**src/rtl/lcd_status_writer.sv**
```systemverilog
// lcd_status_writer: renders coffee controller status on an HD44780 16x2 LCD
// over an 8-bit write-only bus. Runs power-on init, then redraws both lines
// whenever the live status differs from the last rendered snapshot.
// Optional: `define LCD_ERROR_TEXT_EN adds err to the snapshot and shows
// "ERROR: CHECK" on line 2 while it is set.
module lcd_status_writer #(
    parameter int unsigned CLK_HZ      = 50_000_000,
    parameter int unsigned SPEEDUP_DIV = 1
) (
    input  logic       clk,
    input  logic       rst,
    input  logic       cur_flavor,
    input  logic [2:0] cur_type,
    input  logic [1:0] cur_size,
    input  logic [1:0] sys_state,
    input  logic       err,
    output logic       LCD_RS,
    output logic       LCD_RW,
    output logic       LCD_E,
    output logic [7:0] LCD_DATA,
    output logic       ready,
    output logic       frame_done
);
    localparam int unsigned TicksRaw = CLK_HZ / (1_000_000 * SPEEDUP_DIV);
    localparam logic [31:0] US_TICKS = (TicksRaw == 0) ? 32'd1 : 32'(TicksRaw);
    localparam logic [31:0] PwrLimit = 32'd15000 * US_TICKS - 32'd1;
    localparam logic [31:0] UsLimit  = US_TICKS - 32'd1;
    localparam logic [5:0]  InitLast  = 6'd6;
    localparam logic [5:0]  FrameLast = 6'd33;

    typedef enum logic [2:0] {StPwrWait, StInit, StFrame, StDone, StIdle} state_e;
    typedef enum logic [1:0] {PhSetup, PhPulse, PhWait} phase_e;

`ifdef LCD_ERROR_TEXT_EN
    localparam int unsigned SnapW = 9;
    logic [SnapW-1:0] live;
    logic             snap_err;
    assign live     = {err, cur_flavor, cur_type, cur_size, sys_state};
`else
    localparam int unsigned SnapW = 8;
    logic [SnapW-1:0] live;
    logic             snap_err;
    logic             unused_err;
    assign live       = {cur_flavor, cur_type, cur_size, sys_state};
    assign unused_err = err;
`endif

    state_e           state_q, state_d;
    phase_e           phase_q, phase_d;
    logic [31:0]      cnt_q, cnt_d;
    logic [5:0]       idx_q, idx_d, idx_nxt;
    logic [SnapW-1:0] snap_q, snap_d;
    logic             rs_q, rs_d;
    logic [7:0]       data_q, data_d;
    logic             ready_q, ready_d;
    logic [31:0]      delay_us, wait_limit;

`ifdef LCD_ERROR_TEXT_EN
    assign snap_err = snap_q[8];
`else
    assign snap_err = 1'b0;
`endif

    function automatic logic [7:0] init_byte(input logic [2:0] i);
        logic [7:0] b;
        case (i)
            3'd4:    b = 8'h0C;
            3'd5:    b = 8'h01;
            3'd6:    b = 8'h06;
            default: b = 8'h38;
        endcase
        return b;
    endfunction

    function automatic logic [31:0] init_delay(input logic [2:0] i);
        logic [31:0] d;
        case (i)
            3'd0:    d = 32'd4100;
            3'd1:    d = 32'd100;
            3'd5:    d = 32'd1640;
            default: d = 32'd40;
        endcase
        return d;
    endfunction

    function automatic logic [7:0] line1_char(input logic flav, input logic [2:0] typ,
                                              input logic [1:0] size, input logic [3:0] pos);
        logic [127:0] line;
        logic [7:0]   digit;
        logic [7:0]   sz;
        logic [3:0]   pos_inv;
        digit = (typ <= 3'd4) ? (8'h31 + {5'd0, typ}) : "?";
        case (size)
            2'd0:    sz = "S";
            2'd1:    sz = "M";
            2'd2:    sz = "L";
            default: sz = "?";
        endcase
        line    = {(flav ? "Coffee2 " : "Coffee1 "), "Type ", digit, " ", sz};
        pos_inv = 4'd15 - pos;
        return line[{pos_inv, 3'b000} +: 8];
    endfunction

    function automatic logic [7:0] line2_char(input logic [1:0] sys, input logic e,
                                              input logic [3:0] pos);
        logic [127:0] line;
        logic [3:0]   pos_inv;
        case (sys)
            2'd0:    line = "SELECT          ";
            2'd1:    line = "HEATING WATER   ";
            2'd2:    line = "BREWING         ";
            default: line = "?               ";
        endcase
        if (e) line = "ERROR: CHECK    ";
        pos_inv = 4'd15 - pos;
        return line[{pos_inv, 3'b000} +: 8];
    endfunction

    // Frame layout: 0x80, 16 line-1 chars, 0xC0, 16 line-2 chars; returns {rs, byte}.
    function automatic logic [8:0] frame_byte(input logic [5:0] i, input logic [SnapW-1:0] s,
                                              input logic e);
        logic [8:0] r;
        if (i == 6'd0) begin
            r = 9'h080;
        end else if (i <= 6'd16) begin
            r = {1'b1, line1_char(s[7], s[6:4], s[3:2], 4'(i - 6'd1))};
        end else if (i == 6'd17) begin
            r = 9'h0C0;
        end else begin
            r = {1'b1, line2_char(s[1:0], e, 4'(i - 6'd18))};
        end
        return r;
    endfunction

    assign idx_nxt    = idx_q + 6'd1;
    assign delay_us   = (state_q == StInit) ? init_delay(idx_q[2:0]) : 32'd40;
    assign wait_limit = delay_us * US_TICKS - 32'd1;

    // Next-state: power wait, per-byte SETUP/PULSE/WAIT sequencing, idle change detection.
    always_comb begin
        state_d = state_q;
        phase_d = phase_q;
        cnt_d   = cnt_q + 32'd1;
        idx_d   = idx_q;
        snap_d  = snap_q;
        rs_d    = rs_q;
        data_d  = data_q;
        ready_d = ready_q;
        unique case (state_q)
            StPwrWait: begin
                if (cnt_q == PwrLimit) begin
                    cnt_d   = 32'd0;
                    state_d = StInit;
                    phase_d = PhSetup;
                    idx_d   = 6'd0;
                    rs_d    = 1'b0;
                    data_d  = init_byte(3'd0);
                end
            end
            StInit, StFrame: begin
                unique case (phase_q)
                    PhSetup: if (cnt_q == UsLimit) begin
                        cnt_d   = 32'd0;
                        phase_d = PhPulse;
                    end
                    PhPulse: if (cnt_q == UsLimit) begin
                        cnt_d   = 32'd0;
                        phase_d = PhWait;
                    end
                    default: if (cnt_q == wait_limit) begin
                        cnt_d   = 32'd0;
                        phase_d = PhSetup;
                        if (state_q == StInit && idx_q == InitLast) begin
                            ready_d = 1'b1;
                            state_d = StFrame;
                            idx_d   = 6'd0;
                            snap_d  = live;
                            {rs_d, data_d} = 9'h080;
                        end else if (state_q == StInit) begin
                            idx_d  = idx_nxt;
                            rs_d   = 1'b0;
                            data_d = init_byte(idx_nxt[2:0]);
                        end else if (idx_q == FrameLast) begin
                            state_d = StDone;
                        end else begin
                            idx_d = idx_nxt;
                            {rs_d, data_d} = frame_byte(idx_nxt, snap_q, snap_err);
                        end
                    end
                endcase
            end
            StDone: begin
                cnt_d   = 32'd0;
                state_d = StIdle;
            end
            StIdle: begin
                cnt_d = 32'd0;
                if (live != snap_q) begin
                    state_d = StFrame;
                    phase_d = PhSetup;
                    idx_d   = 6'd0;
                    snap_d  = live;
                    {rs_d, data_d} = 9'h080;
                end
            end
            default: begin
                cnt_d   = 32'd0;
                state_d = StPwrWait;
            end
        endcase
    end

    // State, counters, snapshot and held bus byte.
    always_ff @(posedge clk or posedge rst) begin
        if (rst) begin
            state_q <= StPwrWait;
            phase_q <= PhSetup;
            cnt_q   <= 32'd0;
            idx_q   <= 6'd0;
            snap_q  <= '0;
            rs_q    <= 1'b0;
            data_q  <= 8'h00;
            ready_q <= 1'b0;
        end else begin
            state_q <= state_d;
            phase_q <= phase_d;
            cnt_q   <= cnt_d;
            idx_q   <= idx_d;
            snap_q  <= snap_d;
            rs_q    <= rs_d;
            data_q  <= data_d;
            ready_q <= ready_d;
        end
    end

    assign LCD_RS     = rs_q;
    assign LCD_RW     = 1'b0;
    assign LCD_DATA   = data_q;
    assign LCD_E      = (state_q == StInit || state_q == StFrame) && (phase_q == PhPulse);
    assign ready      = ready_q;
    assign frame_done = (state_q == StDone);

endmodule

```
**config.mk**
```make
export PLATFORM = ihp-sg13g2
export DESIGN_NAME = lcd_status_writer
export DESIGN_NICKNAME = d
export VERILOG_FILES = /design/src/rtl/lcd_status_writer.sv
export SDC_FILE = /design/constraint.sdc
export NUM_CORES = 1
export LEC_CHECK = 0
export BUFFER_PORTS_ARGS = -buffer_cell sg13g2_buf_2
export CORE_MARGIN = 20
export CORE_UTILIZATION = 55
export CTS_CLUSTER_DIAMETER = 80
export CTS_CLUSTER_SIZE = 5
export DETAILED_ROUTE_END_ITERATION = 8
export HOLD_SLACK_MARGIN = 0.02
export PLACE_DENSITY = 0.82
export RECOVER_POWER = 100
export SETUP_SLACK_MARGIN = 0.5
export SLEW_MARGIN = 10
export SYNTH_ARGS = -nofsm -noshare
export SYNTH_HDL_FRONTEND = slang
export SYNTH_SLANG_ARGS = --single-unit
export TNS_END_PERCENT = 30
```
**constraint.sdc**
```tcl
create_clock -name clk -period 1.9 [get_ports clk]
set_input_delay 0 -clock clk [delete_from_list [all_inputs] [get_ports clk]]
set_output_delay 0 -clock clk [all_outputs]
set_load 0.01 [all_outputs]
```
Word level (Yosys, flattened, before mapping)
Cells that the tools add are included.
{"block": "totals", "register_bits": 61, "input_bits": 11, "wordCells": 148}
{"block": "classes", "add_sub_neg": 8, "mul": 1, "magnitude_cmp": 2, "n_eq_ne": 32, "shifts": 2, "mux": 76, "bitwise_logic": 1, "n_reduce_logical": 18}
{"op": "128-bit 2-to-1 mux", "n": 9}
{"op": "127-bit case mux with 3 select lines", "n": 1}
{"op": "128-bit by 8-bit variable part select with 8-bit output", "n": 2}
{"op": "32-bit 2-to-1 mux", "n": 5}
{"op": "8-bit 2-to-1 mux", "n": 19}
{"op": "32-bit case mux with 2 select lines", "n": 1}
{"op": "6-bit 2-to-1 mux", "n": 7}
{"op": "13-bit case mux with 3 select lines", "n": 1}
{"op": "6-bit case mux with 3 select lines", "n": 2}
{"op": "32-bit by 1-bit adder with 32-bit output (second input constant)", "n": 1}
{"op": "32-bit by 20-bit equality test with 1-bit output (second input constant)", "n": 1}
{"op": "32-bit equality test", "n": 1}
{"op": "32-bit by 6-bit equality test with 1-bit output (second input constant)", "n": 1}
{"op": "32-bit by 5-bit multiplier with 31-bit output (second input constant)", "n": 1}
{"op": "32-bit by 1-bit subtractor with 32-bit output (second input constant)", "n": 1}
{"op": "9-bit 2-to-1 mux", "n": 3}
{"op": "8-bit case mux with 3 select lines", "n": 1}
{"op": "3-bit 2-to-1 mux", "n": 7}
{"op": "7-bit case mux with 3 select lines", "n": 1}
{"op": "6-bit AND reduction", "n": 3}
{"op": "8-bit case mux with 2 select lines", "n": 1}
{"op": "3-bit equality test (second input constant)", "n": 5}
{"op": "3-bit inequality test (second input constant)", "n": 4}
{"op": "3-bit case mux with 4 select lines", "n": 1}
{"op": "other kinds (35)", "n": 61}

Depth between registers and ports, before layout
Gate-level depths: netlist of run 1.
{"block": "depth", "depth_word": 21, "mapped_depth": 11, "mapped_depth_nobuf": 7}

Worst setup path after synthesis of run 1
OpenSTA, ideal clock, no wires.
{"block": "synth_timing", "kind": "reg2reg", "start": "reg state_q[1]", "end": "reg idx_q[0]", "setup_time_ps": 122, "arrival_ps": 1497, "t_required_ps": 1778, "slack_ps": 281, "path_stages_with_launch": 11, "path_cell_list": "dfrbpq_1 -> buf_8 -> nand2b_2 -> nor4_2 -> nand4_1 -> a221oi_1 -> buf_2 -> a21oi_2 -> nor3_2 -> buf_8 -> mux2_1"}
{"block": "synth_via", "elab_chain_len": 7, "word_cells_on_any_way": 22}
{"item": "from (decl)", "line": "48", "source": "state_e state_q, state_d;"}
{"item": "from (signal assigned)", "line": "216", "source": "state_q <= StPwrWait;"}
{"item": "from (signal assigned)", "line": "225", "source": "state_q <= state_d;"}
{"item": "3-bit by 1-bit equality test with 1-bit output"}
{"item": "32-bit 2-to-1 mux", "line": "136", "source": "assign delay_us = (state_q == StInit) ? init_delay(idx_q[2:0]) : 32'd40;"}
{"item": "32-bit by 5-bit multiplier with 31-bit output", "line": "137", "source": "assign wait_limit = delay_us * US_TICKS - 32'd1;"}
{"item": "32-bit by 1-bit subtractor with 32-bit output", "line": "137"}
{"item": "32-bit equality test", "line": "170", "source": "default: if (cnt_q == wait_limit) begin"}
{"item": "2-bit inequality test (no line)"}
{"item": "6-bit AND reduction (no line)"}
{"item": "to (signal assigned)", "line": "228", "source": "idx_q <= idx_d;"}
{"item": "to (decl)", "line": "51", "source": "logic [5:0] idx_q, idx_d, idx_nxt;"}
Several ways; a longest one is shown, not always the timed one. The select of a mux whose other input is x is not followed.
A chain may end at the register's enable or synchronous reset.

Worst setup path in the final report of run 1
{"block": "layout_timing", "start": "reg idx_q[0]", "end": "reg data_q[1], in the netlist LCD_DATA[1]"}
{"block": "layout_via", "elab_chain_len": 13, "word_cells_on_any_way": 37}
{"item": "branches (longest 13 deep; another with 32-bit by 5-bit multiplier with 31-bit output)"}
{"item": "to (signal assigned)", "line": "231", "source": "data_q <= data_d;"}
{"item": "to (decl)", "line": "54", "source": "logic [7:0] data_q, data_d;"}
Parallel ways; which one is timed is not known. The select of a mux whose other input is x is not followed.

==> impl_results.md, run 1 <==
- Crit Path Class: reg2reg
- CP Max Fanout: 7
- First-pass GRT wire length: 25200 µm
- Flop2flop setup slack: 0.09 ns
- Clock Pin Slew Worst Setup and Hold Paths: 0.03 ns
- Initial antenna violation count: 0
- Max-fanout violation count: 1
- Mapped Area: 0.00779 mm²
- Top delay family on crit path: buffers and inverters
- Worst path buffer plus inverter count: 14
- Largest net degree at the start of global routing: 17
- Ordered cell list for the critical path: nand2b_1 -> nor4_2 -> buf_1 -> buf_1 -> buf_2 -> buf_1 -> buf_1 -> buf_1 -> buf_1 -> buf_1 -> buf_1 -> buf_1 -> buf_1 -> buf_1 -> buf_1 -> buf_1 -> o21ai_1 -> o21ai_1
- I/O Buffers: 21
- Fmax: 554 MHz
- Share of layout cells above drive strength 1: 12.0%
- CP dominant cell by count: buf_1
- Final Critical Period: 1.81 ns
- Final setup viols: 0
- CP endpoint kind: flop
- Core Region: 0.0134 mm²
- Most frequent cells in the layout: buf_1, nor2_1, dfrbpq_1, o21ai_1, nand2_1
- Die width: 159 µm
- Vias per Instance: 6.88
- Number of well taps: 0
- Post-route setup slack: 0.0940 ns
- Slowest stage delay, CP: 0.23 ns
- Area of the die: 0.0253 mm²
- Routed Wire Length: 16600 µm
- CTS Root Cell: buf_4
- Die H: 159 µm
- Sw frac: 14.9%
- WP data required: 2.11 ns
- Yosys warns: 1
- Clock power share: 35.8%
- Global route total overflow: 0
- Comb pwr share: 2.8%
- Sequential group share of total power: 61.4%
- Vias in the first global route: 4047
- Pwr dens: 313 mW/mm²
- DR vias: 4408
- Clock skew: 0.00823 ns
- Setup TNS: 0 ns
- Gpl congestion: 0.500
- Ranking of synthesized cells by area: dfrbpq_1, nor2_1, mux2_1
- DRT Pass-1 Iters: 4
- Post-DP HPWL: 11400 µm
- Initial Util: 57.9%
- Max-cap violations: 0
- CTS tree: done
- Cell taking the most area after synthesis: dfrbpq_1
- Area share of the largest cell type after synthesis: 38.4%
- Max-slew violations: 0
- P_int: 2.40 mW
- Clock Latency Late Sink: 0.34 ns
- P_sw: 0.420 mW
- CTS buffer count: 17
- Syn Nets: 550
- CTS HTree Levels: 4
- Register area share after synthesis: 38.4%
- CP startpoint kind: flop
- Dpl ws: 0.118 ns
- Diode count: 0
- Drt initial violations: 382
- Netlist cell types: 36
- Yosys reg bits: 61
- Routed wire per std cell: 25.8 µm
- Failing checks: fanout limit
- Period utilization: 95.1%
- Leak: 335 nW
- Post-DRT Antenna Nets: 0
- Commonest non-fill, non-tap cell in the layout: buf_1
- Arrival time worst endpoint: 2.01 ns
- Row count: 30
- Area grow syn2layout: 15.4%
- Number of remaining DRC errors: 0
- Maximum vdd drop: 4.88 mV
- Cell count after synthesis: 539
- Slew @ Worst Pin: 0.329 ns
- Rel. slew slack: 86.9%
- Total GRT Usage: 8.38%
- Final Hold Vio Count: 0
- Hold Crit Class: in2reg
- Unrepaired setup endpoints after global routing: true
- Nets: 651
- CP max-delay cell: dfrbpq_2
- Status: complete, but fails checks
- CTS Sinks: 61
- # IOs: 24
- Post-synthesis average cell area: 14.5 µm²
- CTS Buffer Depth: 2
-- path summary, 6_finish.rpt --
| check | startpoint | to | cells after the start |
|---|---|---|---|
| max | idx_q[0] | LCD_DATA[1] | 18 |
| min | cur_size[1] | snap_q[3] | 3 |
| max reg2reg | idx_q[0] | LCD_DATA[1] | 18 |
| min reg2reg | LCD_DATA[1] | LCD_DATA[1] | 2 |
| max in group asynchronous | rst | cnt_q[25] | 6 |
| min in group asynchronous | rst | cnt_q[1] | 3 |
-- synth_stat cells --
master and count:
dfrbpq_1 61, nor2_1 60, o21ai_1 38, nand2_1 37, a21oi_1 35, buf_1 31, inv_1 27, xnor2_1 25
mux2_1 22, nand3_1 22, nand4_1 18, nor3_1 18, xor2_1 16, nor2b_1 15, a21o_1 13, nor4_1 13
and4_1 10, buf_2 10, and2_1 9, nand2b_1 9, a22oi_1 7, or2_1 7, and3_1 6, a221oi_1 5
buf_4 4, nand3b_1 4, buf_8 3, or3_1 3, nand2b_2 2, nor4_2 2, or4_1 2, a21oi_2 1
inv_4 1, nor2b_2 1, nor3_2 1, tielo 1
-- through the flow --
step	area [µm²]	utilization, %	hold WS (ns)	total power, mW	std cells
2_1_floorplan	7810	-	0.129	1.79	539
3_3_place_gp	7920	58.9	0.201	1.81	563
3_5_place_dp	7920	58.9	0.204	1.81	563
4_1_cts	8860	65.9	0.212	2.83	627
5_1_grt	8990	66.9	0.209	2.89	641
6_report	8990	66.9	0.235	2.82	641
-- logic make-up after synthesis --
group	after synthesis	share of synthesized area (%)
DFF	61	38.4
buffers and inverters	76	7.73
other	1	0.0932
xor gates and xnor gates	41	7.64
muxes	22	5.12
and+or+nand+nor	239	28.3
AOI/OAI and AO/OA	99	12.7
-- per-layer routing --
| layer | track usage [%] | vias to the layer above | wire, µm |
|---|---|---|---|
| Metal4 | 1.07 | 16 | 1600 |
| Metal2 | 22.1 | 1999 | 8550 |
| Metal5 | 0 | - | 75 |
| Metal3 | 11.7 | 291 | 6340 |
| Metal1 | - | 2102 | - |
-- power groups by stage --
stage	Sequential, mW	Combinational, mW	Clock, mW
floorplan	1.74	0.0491	0
global placement	1.75	0.0638	0
detailed placement	1.75	0.0668	0
CTS	1.73	0.0782	1.02
global route	1.73	0.0858	1.07
finish	1.73	0.0787	1.01
-- registers in the layout, indices dropped and copies added, names as in the netlist --
register  cells
cnt_q        32
LCD_DATA      8
snap_q        8
idx_q         6
state_q       3
phase_q       2
LCD_RS        1
ready         1
-- worst min-delay path, cell delays in order --
cell           delay [ns]
dlygate4sd3_1        0.34
buf_2                0.08
mux2_1               0.08
-- repair_timing --
item | in CTS | in global routing
gates resized for setup | 27 | 25
pin swaps | 18 | 12
cloned | 0 | 0
setup buffers | 35 | 14
hold buffers | 9 | 0
hold endpoints to repair | 12 | 0
endpoints found under the setup margin | 52 | 54
-- final cells by class --
type                            instances  area [µm²]
Timing Repair Buffer                  130        1130
Inverter                               28         160
Tie cell                                1        7.26
Multi-Input combinational cell        401        4270
Fill cell                             652        4450
Clock inverter                          3        16.3
Sequential cell                        61        3020
Clock buffer                           17         392
(Power assumes the default switching activity.)
==> inputs of run 2 (changes only) <==
- clock period: 1.9 -> 2.3 ns (I/O delays scaled with it)
==> run 2 against run 1 <==
  * The flow still finishes with violations (fanout limit)
  * Largest power group unchanged
  * Maximum frequency shrank 7.4%
  * Via count fell by 5.4%
  * Critical path depth is 9 lower
  * Core utilization shrank 3.2 points
  * Sequential cell count unchanged
  * Clock power decreased by 18%
  * Count of clock-buffer cells in the layout unchanged
  * Worst setup slack better by 0.26 ns
  * Routed wire length down 9.2%
  * Register-to-register slack gained 0.26 ns
  * Die area stayed put
  * Hold slack improved by 0.0056 ns
==> impl_results.md, run 2 (synthesis results as in run 1) <==
- CTS buffer count: 17 (unchanged)
- Failing checks: fanout limit (unchanged)
- # IOs: 24 (unchanged)
- Vias in the first global route: 3962 (was 4047)
- Die H: 159 µm (unchanged)
- Core Region: 0.0134 mm² (unchanged)
- Worst path buffer plus inverter count: 2 (was 14)
- CTS HTree Levels: 4 (unchanged)
- Ordered cell list for the critical path: nor2b_1 -> nand3_1 -> mux2_1 -> a221oi_1 -> buf_1 -> nand2_1 -> o21ai_1 -> buf_1 -> mux2_1 (was nand2b_1 -> nor4_2 -> buf_1 -> buf_1 -> buf_2 -> buf_1 -> buf_1 -> buf_1 -> buf_1 -> buf_1 -> buf_1 -> buf_1 -> buf_1 -> buf_1 -> buf_1 -> buf_1 -> o21ai_1 -> o21ai_1)
- Post-Place Cells: 553 (was 563)
- Leak: 351 nW (was 335 nW)
- Final Hold Vio Count: 0 (unchanged)
- Dpl ws: 0.321 ns (was 0.118 ns)
- CP max-delay cell: nor2b_1 (was dfrbpq_2)
- Post-DRT Antenna Nets: 0 (unchanged)
- CTS Root Cell: buf_4 (unchanged)
- I/O Buffers: 21 (unchanged)
- Initial Util: 57.9% (unchanged)
- First-pass GRT wire length: 23900 µm (was 25200 µm)
- Slew @ Worst Pin: 0.326 ns (was 0.329 ns)
- CP Max Fanout: 8 (was 7)
- FILL cells: 693 (was 652)
- Maximum vdd drop: 5.71 mV (was 4.88 mV)
- WP data required: 2.51 ns (was 2.11 ns)
- CTS Sinks: 61 (unchanged)
- Number of well taps: 0 (unchanged)
- Diode count: 0 (unchanged)
- Arrival time worst endpoint: 2.16 ns (was 2.01 ns)
- Drt initial violations: 326 (was 382)
- CP endpoint kind: flop (unchanged)
- Max-slew violations: 0 (unchanged)
- Total GRT Usage: 7.90% (was 8.38%)
- Max-fanout violation count: 1 (unchanged)
- Unrepaired setup endpoints after global routing: true (unchanged)
- Share of layout cells above drive strength 1: 7.79% (was 12.0%)
- Final setup viols: 0 (unchanged)
- Max-cap violations: 0 (unchanged)
- Global route total overflow: 0 (unchanged)
- CP startpoint kind: flop (unchanged)
- CTS Buffer Depth: 2 (unchanged)
- Crit Path Class: reg2reg (unchanged)
- Gpl congestion: 0.506 (was 0.500)
- Period utilization: 84.8% (was 95.1%)
- Area of the die: 0.0253 mm² (unchanged)
- Final Critical Period: 1.95 ns (was 1.81 ns)
- Largest net degree at the start of global routing: 17 (unchanged)
- Max reg flops: 32 (unchanged)
- Initial antenna violation count: 0 (unchanged)
- Hold Crit Class: in2reg (unchanged)
- Post-route setup slack: 0.350 ns (was 0.0940 ns)
- CTS tree: done (unchanged)
- DR vias: 4169 (was 4408)
- Nets: 613 (was 651)
- Number of remaining DRC errors: 0 (unchanged)
- Row count: 30 (unchanged)
- Top reg by flops: cnt_q (unchanged)
- DRT Pass-1 Iters: 4 (unchanged)
- Pwr dens: 272 mW/mm² (was 313 mW/mm²)
- Commonest non-fill, non-tap cell in the layout: buf_1 (unchanged)
- Clock skew: 0.00422 ns (was 0.00823 ns)
- Rel. slew slack: 87.0% (was 86.9%)
- Setup TNS: 0 ns (unchanged)
- Post-DP HPWL: 11100 µm (was 11400 µm)
- Clock Latency Late Sink: 0.33 ns (was 0.34 ns)
- Clock Pin Slew Worst Setup and Hold Paths: 0.03 ns (about the same)
- Fmax: 513 MHz (was 554 MHz)
- Routed wire per std cell: 24.9 µm (was 25.8 µm)
- Most frequent cells in the layout: buf_1, nor2_1, dfrbpq_1, o21ai_1, nand2_1 (unchanged)
- Area grow syn2layout: 9.90% (was 15.4%)
- Status: complete, but fails checks (unchanged)
- Top delay family on crit path: simple AND/OR/NAND/NOR gates (was buffers and inverters)
- Routed Wire Length: 15000 µm (was 16600 µm)
- Non-Filler Instances: 603 (was 641)
- Slowest stage delay, CP: 0.26 ns (was 0.23 ns)
- Die width: 159 µm (unchanged)
- Vias per Instance: 6.91 (was 6.88)
## run 2: power breakdown
| part | switching [mW] | internal [mW] |
|---|---|---|
| Sequential | 0.00829 | 1.42 |
| Clock | 0.306 | 0.527 |
| Combinational | 0.0320 | 0.0308 |
| Total | 0.346 | 1.98 |
## run 2: worst reg2reg max path, delay by kind of cell, from the launching register on
kind	cells	stage delay [ns]
flip-flops	1	0.22
multiplexers	2	0.37
buffers and inverters	2	0.39
AND/OR/NAND/NOR	3	0.53
AO/OA/AOI/OAI	2	0.32
## run 2: cell type report
type	instances	area (µm²)	share of cell area (%)
clock buffer	17	392	4.58
timing repair buffer	92	786	9.18
inverter	28	160	1.86
tie	1	7.26	0.0848
sequential	61	2990	34.9
multi-input combinational	401	4210	49.2
clock inverter	3	16.3	0.191
## run 2: layer usage
layer | up-vias | routed length, µm | global-route usage [%]
Metal2 | 1900 | 7680 | 20.6
Metal3 | 248 | 6090 | 11.6
Metal4 | 2 | 1270 | 0.552
Metal1 | 2019 | - | -
Metal5 | - | 2 | 0
## run 2: worst paths after layout
kind                               from         to  slack (ns)  cells after the start
max in group asynchronous           rst  cnt_q[13]        1.33                      5
max reg2reg                  state_q[0]  snap_q[2]        0.35                      9
min in group asynchronous           rst  snap_q[6]        0.41                      3
min reg2reg                       ready      ready        0.29                      2
min                        sys_state[0]  snap_q[0]        0.24                      3
max                          state_q[0]  snap_q[2]        0.35                      9
## run 2: repair_timing
item                                    in CTS  in global routing
endpoints found under the setup margin      16                 34
hold endpoints to repair                     9                  0
setup buffers                                5                 16
pin swaps                                    2                  8
resized for setup                            4                 19
hold buffers                                 9                  0
## run 2: metrics by stage
step	instance area, µm²	hold WS [ns]	power [mW]	utilization, %
3_5_place_dp	7840	0.204	1.50	58.3
6_report	8560	0.240	2.33	63.7
4_1_cts	8440	0.217	2.34	62.8
5_1_grt	8560	0.219	2.38	63.7
3_3_place_gp	7840	0.201	1.49	58.3
2_1_floorplan	7790	0.129	1.48	-
==> inputs of run 3 (changes only) <==
- ABC_AREA: default -> 1
- PLACE_DENSITY: 0.82 -> 0.83
- clock period: 2.3 -> 1.8 ns (I/O delays scaled with it)
==> run 3 against run 2 <==
  * The flow finishes with violations (fanout limit, setup timing)
  * Via count up 6.4%
  * Design area grew 6.4%
  * Hold slack got worse by 0.017 ns
  * Worst setup slack lost 0.50 ns
  * Power grew 52%
  * Largest power group unchanged
  * Register-to-register slack got worse by 0.50 ns
==> impl_results.md, run 3 <==
- Final setup viols: 36 (was 0)
- RR Endpoint: cnt_q[25] (was snap_q[2])
- Metal3 routed WL: 6860 µm (was 6090 µm)
- Syn Nets: 569 (was 550)
- Share of layout cells above drive strength 1: 20.8% (was 7.79%)
- CTS tree: done (unchanged)
- Fmax: 512 MHz (was 513 MHz)
- Register area share after synthesis: 42.2% (was 38.4%)
- CP startpoint kind: flop (unchanged)
- Mapped Area: 0.00708 mm² (was 0.00779 mm²)
- Reg2Reg Depth: 15 (was 9)
- Area share of the largest cell type after synthesis: 42.2% (was 38.4%)
- HP Start: cur_type[2] (was sys_state[0])
- Max-cap violations: 0 (unchanged)
- Leak: 273 nW (was 351 nW)
- Largest net degree at the start of global routing: 17 (unchanged)
- Most frequent cell after synthesis: nor2_1 (was dfrbpq_1)
- Initial antenna violation count: 0 (unchanged)
- CTS Buffer Depth: 2 (unchanged)
- Clock skew: 0.00315 ns (was 0.00422 ns)
- Post-Place Cells: 640 (was 553)
- Netlist cell types: 28 (was 36)
- Initial Util: 57.0% (was 57.9%)
- Max reg flops: 32 (unchanged)
- CTS Sinks: 61 (unchanged)
- CTS buffer count: 17 (unchanged)
- Status: complete, but fails checks (unchanged)
- FILL cells: 542 (was 693)
- DRT Pass-1 Iters: 4 (unchanged)
- Non-Filler Instances: 708 (was 603)
- Clock Latency Late Sink: 0.33 ns (about the same)
- Commonest non-fill, non-tap cell in the layout: buf_1 (unchanged)
- Nets: 718 (was 613)
- Ranking of synthesized cells by area: dfrbpq_1, nor2_1, nand2_1 (was dfrbpq_1, nor2_1, mux2_1)
- Max-slew violations: 0 (unchanged)
- WP data required: 2.00 ns (was 2.51 ns)
- Vias in the first global route: 4214 (was 3962)
- Number of remaining DRC errors: 0 (unchanged)
- Routed Metal2 length: 8070 µm (was 7680 µm)
- Routed Wire Length: 16100 µm (was 15000 µm)
- Setup TNS: -2.10 ns (was 0 ns)
- Final Hold Vio Count: 0 (unchanged)
- Hold Crit Class: in2reg (unchanged)
- Post-DP HPWL: 11400 µm (was 11100 µm)
- Register area: 0.00300 mm² (was 0.00299 mm²)
- Row count: 29 (was 30)
- Synth cell count leaders: nor2_1, inv_1, nand2_1, dfrbpq_1, o21ai_1 (was dfrbpq_1, nor2_1, o21ai_1, nand2_1, a21oi_1)
- Post-DRT Antenna Nets: 0 (unchanged)
- Cell count after synthesis: 558 (was 539)
- CP endpoint kind: flop (unchanged)
- Area of the die: 0.0235 mm² (was 0.0253 mm²)
- CTS HTree Levels: 4 (unchanged)
- CP dominant cell by count: nor3_2
- Most frequent cells in the layout: buf_1, inv_1, nor2_1, nand2_1, dfrbpq_1 (was buf_1, nor2_1, dfrbpq_1, o21ai_1, nand2_1)
- Cell taking the most area after synthesis: dfrbpq_1 (unchanged)
- Metal2 usage: 22.7% (was 20.6%)
- Total GRT Usage: 9.09% (was 7.90%)
- Yosys reg bits: 61 (unchanged)
- DR vias: 4436 (was 4169)
- Die width: 153 µm (was 159 µm)
- Arrival time worst endpoint: 2.16 ns (about the same)
- Metal4 wire length: 1090 µm (was 1270 µm)
- Max-fanout violation count: 1 (unchanged)
- Flop2flop setup slack: -0.15 ns (was 0.35 ns)
- Unrepaired setup endpoints after global routing: true (unchanged)
- Post-synthesis average cell area: 12.7 µm² (was 14.5 µm²)
- Failing checks: fanout limit, setup timing (was fanout limit)
- GR Layer Usage Metal3: 14.5% (was 11.6%)
- Ordered cell list for the critical path: nand2_2 -> nor3_2 -> nand4_1 -> nor3_2 -> nand4_1 -> nor3_2 -> nand4_1 -> nor3_2 -> buf_1 -> buf_2 -> and2_1 -> nand2_2 -> nor2_2 -> nor2_1 -> nor3_2 (was nor2b_1 -> nand3_1 -> mux2_1 -> a221oi_1 -> buf_1 -> nand2_1 -> o21ai_1 -> buf_1 -> mux2_1)
- Worst setup path startpoint: cnt_q[1] (was state_q[0])
- Vias per Instance: 6.27 (was 6.91)
- I/O Buffers: 21 (unchanged)
- Slew @ Worst Pin: 0.384 ns (was 0.326 ns)
- First-pass GRT wire length: 25100 µm (was 23900 µm)
- Period utilization: 109% (was 84.8%)
- Die H: 153 µm (was 159 µm)
- Post-synth top flop: dfrbpq_1 (unchanged)
- Hold-critical path endpoint: snap_q[6] (was snap_q[0])
- Slowest stage delay, CP: 0.19 ns (was 0.26 ns)
- Post-route setup slack: -0.155 ns (was 0.350 ns)
- CTS Root Cell: buf_4 (unchanged)
- CP max-delay cell: dfrbpq_2 (was nor2b_1)
- Final Critical Period: 1.95 ns (about the same)
- Crit Path Class: reg2reg (unchanged)
- Maximum vdd drop: 6.96 mV (was 5.71 mV)
- Metal4 Use GR: 0.155% (was 0.552%)
- Yosys warns: 1 (unchanged)
- Drt initial violations: 382 (was 326)
- Clock Pin Slew Worst Setup and Hold Paths: 0.03 ns (about the same)
- Multi-input logic area: 0.00379 mm² (was 0.00421 mm²)
- Routed wire per std cell: 22.8 µm (was 24.9 µm)
- Worst Hold Path Cells: 4 (was 3)
- Area grow syn2layout: 28.8% (was 9.90%)
- Top reg by flops: cnt_q (unchanged)
- CP Max Fanout: 3 (was 8)
- # IOs: 24 (unchanged)
- Pwr dens: 388 mW/mm² (was 272 mW/mm²)
- GRT Max-Usage Layer: Metal2 (unchanged)
- Gpl congestion: 0.486 (was 0.506)
- Core Region: 0.0124 mm² (was 0.0134 mm²)
- Rel. slew slack: 84.7% (was 87.0%)
- Global route total overflow: 0 (unchanged)
- Diode count: 0 (unchanged)
- Number of well taps: 0 (unchanged)
- Worst r2r src: cnt_q[1] (was state_q[0])
[run 3: cell count changes after synthesis, moves of 15 or more]
cell / previous run / this run
nor2_1: 60 / 95
nand2_1: 37 / 73
xor2_1: 16 / 0
buf_1: 31 / 14
mux2_1: 22 / 2
xnor2_1: 25 / 10
inv_1: 27 / 86
nor3_1: 18 / 41
[run 3: logic make-up (layout without fill, tap and decap cells)]
family                    after synthesis  in the layout  synth area share (%)
and+or+nand+nor                       290            290                  34.4
buffers and inverters                 106            256                  8.74
AOI/OAI and AO/OA                      88             88                  12.0
DFF                                    61             61                  42.2
xor gates and xnor gates               10             10                  2.05
muxes                                   2              2                 0.513
other                                   1              1                 0.103
[run 3: worst max path at each step]
| stage | slack (ns) | to | cells after the start |
|---|---|---|---|
| after detailed placement | -0.13 | LCD_DATA[1] | 16 |
| after CTS | -0.03 | cnt_q[28] | 13 |
| after global placement | -0.004 | state_q[2] | 17 |
| after global routing | -0.29 | cnt_q[28] | 13 |
| after floorplan | -0.17 | cnt_q[31] | 13 |
| final | -0.15 | cnt_q[25] | 15 |
[run 3: stage by stage]
| step | instance area (µm²) | setup WS [ns] | hold slack, ns | power [mW] | utilization [%] |
|---|---|---|---|---|---|
| 6_report | 9110 | -0.155 | 0.223 | 3.53 | 73.4 |
| 5_1_grt | 9110 | -0.294 | 0.213 | 3.64 | 73.4 |
| 4_1_cts | 8820 | -0.0345 | 0.210 | 3.50 | 71.0 |
| 3_5_place_dp | 7750 | -0.135 | 0.193 | 2.41 | 62.4 |
| 3_3_place_gp | 7750 | -0.00373 | 0.188 | 2.39 | 62.4 |
| 2_1_floorplan | 7190 | -0.167 | 0.114 | 2.27 | - |
[run 3: metal layers]
layer / share of wire, % / up-vias
Metal3: 43 / 233
Metal1: - / 2173
Metal5: 0.59 / -
Metal4: 6.8 / 12
Metal2: 50 / 2018
[run 3: what timing repair did]
item                                   in CTS  in global routing
setup endpoints to repair                  56                 60
pin swaps                                  41                 20
resized for setup                          62                 46
setup buffers                              24                 15
hold buffers                                9                  0
cloned                                      0                  0
endpoints found under the hold margin      12                  0
[run 3: area by class of cell]
type | count | share of cell area [%]
clock buffer | 17 | 4.30
clock inverter | 3 | 0.179
inverter | 89 | 6.05
multi-input combinational | 390 | 41.6
sequential | 61 | 32.9
tie | 1 | 0.0796
timing repair buffer | 147 | 14.9
[run 3: where the power goes]
part | total [mW] | switching, mW | internal, mW
sequential | 2.05 | 0.0660 | 1.99
combinational | 0.412 | 0.232 | 0.179
clock | 1.07 | 0.397 | 0.673
total | 3.53 | 0.695 | 2.84
[run 3: critical path, delay by kind of cell, from the launching register on]
kind,cells,cell delay [ns]
simple gates,13,1.44
buf+inv,2,0.20
flops,1,0.19
